<file path="src/rtl/mem_scan_ctrl.sv">
`default_nettype none
// +----------------------------------------------------------------------------+
// | Module : mem_scan_ctrl                                                     |
// | Brief  : Host-write / max-scan port arbiter for a single-port data memory  |
// | Rev    : 1.0  initial release                                              |
// +----------------------------------------------------------------------------+
module mem_scan_ctrl #(
  parameter int AW = 6,
  parameter int DW = 8
) (
  input  logic          Clk,
  input  logic          Rst,
  input  logic          start,
  input  logic          wr,
  input  logic [AW-1:0] AB,
  input  logic [DW-1:0] DB,
  output logic          mem_we,
  output logic [AW-1:0] mem_addr,
  output logic [DW-1:0] mem_wdata,
  input  logic [DW-1:0] mem_rdata,
  output logic          busy,
  output logic          done,
  output logic [DW-1:0] max_val,
  output logic [AW-1:0] max_addr
);

  typedef enum logic [1:0] {
    IDLE  = 2'd0,
    SCAN  = 2'd1,
    DRAIN = 2'd2,
    DONE  = 2'd3
  } state_t;

  localparam logic [AW-1:0] c_LAST_ADDR = '1;

  state_t        r_state;
  state_t        w_state_nxt;
  logic [AW-1:0] r_rd_ptr;
  logic [AW-1:0] r_rd_tag;
  logic          r_rd_vld;
  logic [DW-1:0] r_max_val;
  logic [AW-1:0] r_max_addr;
  logic          w_issue;
  logic          w_accept;
  logic          w_hit;

  always_comb begin
    w_state_nxt = r_state;
    w_issue     = 1'b0;
    w_accept    = 1'b0;
    case (r_state)
      IDLE: begin
        if (start) begin
          w_accept    = 1'b1;
          w_state_nxt = SCAN;
        end
      end
      SCAN: begin
        // a host write owns the port this cycle, so the read is deferred
        if (!wr) begin
          w_issue = 1'b1;
          if (r_rd_ptr == c_LAST_ADDR) begin
            w_state_nxt = DRAIN;
          end
        end
      end
      DRAIN:   w_state_nxt = DONE;
      DONE:    w_state_nxt = IDLE;
      default: w_state_nxt = IDLE;
    endcase
  end

  always_comb begin
    mem_we    = wr;
    mem_wdata = DB;
    if (wr) begin
      mem_addr = AB;
    end else if (r_state == SCAN) begin
      mem_addr = r_rd_ptr;
    end else begin
      mem_addr = '0;
    end
  end

  // strict compare keeps the lowest address on ties
  assign w_hit    = r_rd_vld && (mem_rdata > r_max_val);
  assign busy     = (r_state == SCAN) || (r_state == DRAIN);
  assign done     = (r_state == DONE);
  assign max_val  = r_max_val;
  assign max_addr = r_max_addr;

  always_ff @(posedge Clk) begin
    if (!Rst) begin
      r_state    <= IDLE;
      r_rd_ptr   <= '0;
      r_rd_tag   <= '0;
      r_rd_vld   <= 1'b0;
      r_max_val  <= '0;
      r_max_addr <= '0;
    end else begin
      r_state  <= w_state_nxt;
      r_rd_vld <= w_issue;
      if (w_issue) begin
        r_rd_tag <= r_rd_ptr;
        r_rd_ptr <= r_rd_ptr + 1'b1;
      end
      if (w_accept) begin
        r_rd_ptr   <= '0;
        r_max_val  <= '0;
        r_max_addr <= '0;
      end else if (w_hit) begin
        r_max_val  <= mem_rdata;
        r_max_addr <= r_rd_tag;
      end
    end
  end

endmodule
`default_nettype wire
</file>
<file path="config.mk">
export PLATFORM = ihp-sg13g2
export DESIGN_NAME = mem_scan_ctrl
export DESIGN_NICKNAME = d
export VERILOG_FILES = /design/src/rtl/mem_scan_ctrl.sv
export SDC_FILE = /design/constraint.sdc
export NUM_CORES = 1
export LEC_CHECK = 0
export ABC_AREA = 1
export BUFFER_PORTS_ARGS = -buffer_cell sg13g2_buf_2
export CORE_MARGIN = 20
export CORE_UTILIZATION = 52
export DETAILED_ROUTE_END_ITERATION = 8
export PLACE_DENSITY = 0.77
export SETUP_SLACK_MARGIN = 0.1
export SLEW_MARGIN = 20
export SYNTH_ARGS = -nofsm -noshare
export SYNTH_HDL_FRONTEND = slang
export SYNTH_SLANG_ARGS = --single-unit
</file>
<file path="constraint.sdc">
create_clock -name Clk -period 1.6 [get_ports Clk]
set_clock_uncertainty 0.2 [all_clocks]
set_input_delay 0.24 -clock Clk [delete_from_list [all_inputs] [get_ports Clk]]
set_output_delay 0.24 -clock Clk [all_outputs]
set_load 0.01 [all_outputs]
</file>
==> impl_metrics.py, run 1 <==
metrics = {
    "worst_setup_path": {
        "critical_path_class": "flop to primary output",
        "reg2reg_depth": 13,
        "reg2reg_from": "max_val[0]",
        "max_stage_delay_ns": 0.20,
        "critPathBufInv": 4,
        "r2r_end": "max_addr[1]",
        "required_ns": 1.16,
        "cp.arrival_ns": 0.99,
        "rrSetupSlack_ns": 0.32,
        "end_kind": "primary output",
        "cp_max_fo": 6,
        "crit_slowest_cell": "dfrbpq_2",
        "crit_family": "buffers and inverters",
        "start_kind": "flop",
        "worstPathCellList": "inv_2 > nor2_2 > inv_2 > nor2_2 > buf_1 > nand2_2 > o21ai_1 > buf_2",
    },
    "floorplan": {
        "die_area_um2": 13500,
        "ios": 57,
        "tapCellCount": 0,
        "chipHeight_um": 116,
        "core_um2": 5450,
        "initial_core_util": 0.552,
        "rows": 19,
        "die_width_um": 116,
    },
    "cts": {
        "clock_sinks": 29,
        "cts_buffers": 9,
        "clk_latency_ns": 0.22,
        "tritoncts": "built",
        "path_clk_slew_ns": 0.03,
        "clk_path_buf_depth": 2,
        "cts_root_buf": "buf_4",
        "htreeDepth": 3,
    },
    "final_layout": {
        "nets": 320,
        "final_cell_count_no_fill": 295,
        "final_cell_area_um2": 3760,
        "diodes": 0,
        "drive_above_1_share": 0.329,
        "area_growth_pct": 25.0,
        "n_fill_cell": 295,
        "finalCoreUtilization": 0.690,
    },
    "timing": {
        "max-slew-margin-rel": 0.937,
        "final-setup-viol-count": 0,
        "tns_ns": 0,
        "fin_crit_sh": 0.897,
        "period_minus_slack_ns": 1.43,
        "fmax_ghz": 0.697,
        "drv_fanout": 0,
        "holdWs_ns": 0.0763,
        "worstMarginPinSlew_ns": 0.159,
        "final-hold-violation-count": 0,
        "maxSlewViolCount": 0,
        "rsz0062_at_grt": "true",
        "layout_setup_ws_ns": 0.165,
    },
    "drt": {
        "dr.pass1.iters": 5,
        "routed-wl-metal4_um": 84,
        "wl_metal3_um": 2240,
        "drtIter0Drc": 47,
        "antenna_left": 0,
        "route.detailed.drc": 0,
        "wl_metal2_um": 2940,
        "wl_per_cell_um": 17.8,
        "vias": 1384,
        "wl_um": 5260,
        "vias_per_cell": 4.69,
    },
    "global_route": {
        "antenna_found_initial": 0,
        "grt.overflow.total": 0,
        "grtUsageTotal": 0.0584,
        "gr-usage-metal3": 0.0932,
        "grt.metal2_usage": 0.147,
        "grt_start_max_net_pins": 9,
        "grt_pass1_wl_um": 8550,
        "top_usage_layer": "Metal2",
        "grt_pass1_vias": 1472,
        "grt.metal4_usage": 0,
    },
    "power_and_ir_drop": {
        "power_frac_seq": 0.642,
        "powerDensity_nw_per_um2": 424,
        "power_frac_comb": 0.117,
        "ir_drop_uv": 4340,
        "power.leakage_nw": 121,
        "pwr-share-clk": 0.241,
        "power_mw": 1.59,
        "internal-power_mw": 1.31,
        "netSwitchingFraction": 0.178,
        "p_sw_mw": 0.283,
    },
    "place": {
        "io_buffers": 40,
        "dpl.hpwl_um": 4140,
        "place_congestion": 0.523,
        "postPlaceCellArea_um2": 3530,
        "post-place-ws_ns": 0.235,
        "placedCellCount": 275,
    },
    "hold_path": {
        "worstHoldStart": "start",
        "hold_path.class": "input pin to flop",
        "min_to": "r_state[0]",
        "hold_path_depth": 3,
    },
    "synthesis": {
        "seq_area_frac_synth": 0.473,
        "yosys_warnings": 1,
        "synthDistinctLibCells": 25,
        "synthFlopType": "dfrbpq_1",
        "ys_ff_latch": 29,
        "syn-mean-instance-area_um2": 14.2,
        "synth_cells": 212,
        "synth_area_um2": 3010,
    },
    "job": {
        "max_cap_violations": 0,
    },
    "status": {
        "outcome": "completed",
    },
}
==> synth_stat cells, types with 4 or more instances <==
library cell	number	area (um^2)
inv_1	33	180
nand2_1	31	225
dfrbpq_1	29	1420
nand2_2	14	152
nand3_1	13	118
nor2_1	12	87.1
buf_1	11	79.8
nor2b_2	11	140
a21oi_1	10	90.7
nor2_2	7	76.2
o21ai_1	6	54.4
a22oi_1	5	54.2
nor3_1	5	45.4
nand2b_1	4	36.3
nor2b_1	4	36.3
==> repair_timing <==
action | 4_1_cts | 5_1_grt
gates resized for setup | 1 | 5
setup buffers | 3 | 4
setup endpoints to repair | 2 | 4
hold buffers | 1 | 0
pin swaps | 1 | 1
hold endpoints to repair | 1 | 0
==> sequential cells by signal, indices dropped and copies added, names as in the netlist <==
signal	flops
max_addr	6
r_state	2
r_rd_vld	1
max_val	8
r_rd_ptr	6
r_rd_tag	6
==> cell families after synthesis <==
family                 synth area share
buffers and inverters             0.117
AO/OA/AOI/OAI                    0.0706
XOR/XNOR                        0.00966
AND/OR/NAND/NOR                   0.328
flip-flops                        0.473
other                           0.00241
==> tightest hold or removal path: cells and delay by family <==
| kind | cells | cell delay (ns) |
|---|---|---|
| AOI/OAI and AO/OA | 2 | 0.15 |
| buffers and inverters | 1 | 0.06 |
==> how the worst max path moves through the flow <==
| stage | start | cells past startpoint | slack [ns] | to |
|---|---|---|---|---|
| final | r_state[0] | 8 | 0.17 | mem_addr[3] |
| after global routing | r_state[0] | 8 | 0.08 | mem_addr[3] |
| after global placement | mem_rdata[0] | 13 | 0.27 | max_val[5] |
| after CTS | r_state[0] | 8 | 0.12 | mem_addr[0] |
| after detailed placement | mem_rdata[2] | 13 | 0.23 | max_addr[0] |
| after floorplan | max_val[2] | 13 | 0.41 | max_addr[0] |
==> routing by layer <==
layer	share of wire	vias up
Metal5	0	-
Metal4	0.016	0
Metal3	0.43	19
Metal2	0.56	567
Metal1	-	798
==> cells in the final DEF (no fill, tap or decap), drive strengths merged, types with 2 or more instances in the layout <==
cell | synthesis | routed
inv | 39 | 42
nor2 | 19 | 19
and3 | 2 | 2
nand2 | 45 | 45
a22oi | 5 | 5
tiehi | 1 | 29
dfrbpq | 29 | 29
nand2b | 7 | 7
nor3 | 5 | 5
nand3 | 13 | 13
buf | 13 | 64
o21ai | 6 | 6
nor2b | 15 | 15
a21oi | 10 | 10
==> final cells by class <==
type,instances,area (um^2),area share
clock buffer,9,131,0.0348
clock inverter,3,16.3,0.00435
inverter,39,236,0.0628
multi-input combinational,130,1230,0.328
sequential,29,1420,0.379
tie,29,210,0.0560
timing repair buffer,56,506,0.135
==> power by group through the flow <==
| stage | Combinational [mW] | Clock [mW] | Sequential, mW |
|---|---|---|---|
| final | 0.187 | 0.384 | 1.02 |
| after global routing | 0.208 | 0.434 | 1.03 |
| after CTS | 0.183 | 0.399 | 1.02 |
| after detailed placement | 0.178 | 0 | 1.03 |
| after global placement | 0.175 | 0 | 1.03 |
| after floorplan | 0.122 | 0 | 1.03 |
Power figures use the tool's default switching activity.
==> inputs of run 2 (changes only) <==
ABC_AREA = default   (was 1)
CTS_CLUSTER_SIZE = 5   (was default)
PLACE_DENSITY = 0.78   (was 0.77)
==> run 2 against run 1 <==
Core utilization down 0.87 points; flip-flop and latch count unchanged; cell count down 14%; via count down 6.4%; non-clock buffer count down 1; synthesized area down 3.5%; sequential share of layout area up 1.1 points; fmax down 0.84%; first-iteration DRC count up 11%; die area down 2.3%; register-to-register slack worse by 0.14 ns; global-route usage about the same; critical endpoint is now mem_addr[1]; largest cell class unchanged.
==> impl_metrics.py, run 2 <==
metrics = {
    "status": {
        "outcome": "completed",
    },
    "timing": {
        "rsz0062_at_grt": "true",
        "fmax_ghz": 0.691,
        "final-setup-viol-count": 0,
        "maxSlewViolCount": 0,
        "holdWs_ns": 0.0310,
        "final-hold-violation-count": 0,
        "tns_ns": 0,
        "fin_crit_sh": 0.904,
        "worstMarginPinSlew_ns": 0.191,
        "drv_fanout": 0,
        "max-slew-margin-rel": 0.924,
        "layout_setup_ws_ns": 0.153,
        "period_minus_slack_ns": 1.45,
    },
    "floorplan": {
        "ios": 57,
        "rows": 19,
        "initial_core_util": 0.543,
        "die_width_um": 115,
        "die_area_um2": 13200,
        "tapCellCount": 0,
        "chipHeight_um": 115,
        "core_um2": 5340,
    },
    "final_layout": {
        "finalCoreUtilization": 0.681,
        "final_cell_area_um2": 3640,
        "nets": 280,
        "area_growth_pct": 25.5,
        "largest_reg_flops": 8,
        "layout_common_cells": "buf_2 (42), and2_1 (29), dfrbpq_1 (29), tiehi (29), inv_1 (12)",
        "drive_above_1_share": 0.243,
        "layout_commonest_cell": "buf_2",
        "diodes": 0,
        "final_cell_count_no_fill": 255,
    },
    "drt": {
        "wl_metal3_um": 2180,
        "route.detailed.drc": 0,
        "dr.pass1.iters": 4,
        "vias": 1296,
        "drtIter0Drc": 52,
        "antenna_left": 0,
        "wl_metal2_um": 2880,
        "routed-wl-metal4_um": 89,
        "vias_per_cell": 5.08,
        "wl_um": 5150,
        "wl_per_cell_um": 20.2,
    },
    "cts": {
        "cts_buffers": 9,
        "clk_latency_ns": 0.21,
        "clock_sinks": 29,
        "htreeDepth": 3,
        "clk_path_buf_depth": 2,
        "path_clk_slew_ns": 0.04,
        "cts_root_buf": "buf_4",
        "tritoncts": "built",
    },
    "worst_setup_path": {
        "reg2reg_from": "max_val[2]",
        "required_ns": 1.16,
        "reg2reg_depth": 8,
        "rrSetupSlack_ns": 0.18,
        "start_kind": "flop",
        "startpoint": "r_state[1]",
        "cp.arrival_ns": 1.01,
        "cp_max_fo": 6,
        "critical_path_class": "flop to primary output",
        "r2r_end": "max_addr[3]",
        "end_kind": "primary output",
    },
    "synthesis": {
        "yosys_warnings": 1,
        "synthDistinctLibCells": 27,
        "synth_area_um2": 2900,
        "ys_ff_latch": 29,
        "synth_area_leader_cell": "dfrbpq_1",
        "synthTopCellsByCount": "and2_1 (29), dfrbpq_1 (29), buf_1 (15)",
        "syn-mean-instance-area_um2": 16.5,
        "seq_area_frac_synth": 0.490,
        "synthFlopType": "dfrbpq_1",
        "synth_cells": 176,
        "synth_area_leaders": "dfrbpq_1 (49%), and2_1 (9.1%), mux2_1 (6.3%), buf_1 (3.8%), a21oi_1 (3.4%)",
        "yosysTopAreaCellShare": 0.490,
    },
    "place": {
        "post-place-ws_ns": 0.0890,
        "postPlaceCellArea_um2": 3450,
        "io_buffers": 40,
        "placedCellCount": 241,
        "place_congestion": 0.529,
        "dpl.hpwl_um": 4040,
    },
    "hold_path": {
        "min_to": "r_state[0]",
        "hold_path_depth": 3,
        "worstHoldStart": "start",
        "hold_path.class": "input pin to flop",
    },
    "global_route": {
        "grt_start_max_net_pins": 9,
        "grtUsageTotal": 0.0582,
        "grt_pass1_wl_um": 8130,
        "antenna_found_initial": 0,
        "grt_pass1_vias": 1382,
        "grt.overflow.total": 0,
    },
    "power_and_ir_drop": {
        "power.leakage_nw": 123,
        "powerDensity_nw_per_um2": 416,
        "power_mw": 1.51,
        "ir_drop_uv": 5250,
    },
    "job": {
        "max_cap_violations": 0,
    },
}
[run 2: critical path: stages (launching register included)]
cell,delay (ns)
dfrbpq_1,0.22
nand2b_1,0.13
nor2_2,0.13
buf_2,0.13
a22oi_1,0.07
inv_1,0.04
buf_2,0.08
[run 2: how the worst max path moves through the flow]
stage | to | slack, ns | cells past startpoint
floorplan | max_addr[0] | 0.24 | 7
global placement | max_addr[3] | 0.13 | 8
detailed placement | max_addr[4] | 0.09 | 9
CTS | max_addr[3] | 0.12 | 7
global route | mem_addr[1] | 0.1 | 6
finish | mem_addr[1] | 0.15 | 6
[run 2: kinds of logic after synthesis]
group / share of synthesized area
other: 0.00250
buffers and inverters: 0.0625
XOR/XNOR: 0.0250
multiplexers: 0.0832
AO/OA/AOI/OAI: 0.0969
flip-flops: 0.490
AND/OR/NAND/NOR: 0.240
[run 2: power by group]
part	internal, mW	switching [mW]	total, mW
Combinational	0.0655	0.0667	0.132
Sequential	0.994	0.00733	1.00
Clock	0.211	0.169	0.380
[run 2: area by class of cell]
| cell class | instances | area (um^2) |
|---|---|---|
| clock buffer | 9 | 131 |
| clock inverter | 3 | 16.3 |
| fill | 278 | 1700 |
| inverter | 9 | 49.0 |
| multi-input combinational | 121 | 1310 |
| sequential | 29 | 1420 |
| tie | 29 | 210 |
| timing repair buffer | 55 | 501 |
[run 2: repair_timing]
| action | in CTS | in global routing |
|---|---|---|
| hold buffers | 1 | 0 |
| gates resized for setup | 1 | 3 |
| setup endpoints to repair | 5 | 15 |
| hold endpoints to repair | 1 | 0 |
| pin swaps | 0 | 1 |
| setup buffers | 0 | 1 |
[run 2: per-layer routing]
layer / GRT usage / part of all wire
Metal4: 0.00187 / 0.017
Metal2: 0.154 / 0.56
Metal5: 0 / 0
Metal3: 0.0855 / 0.42
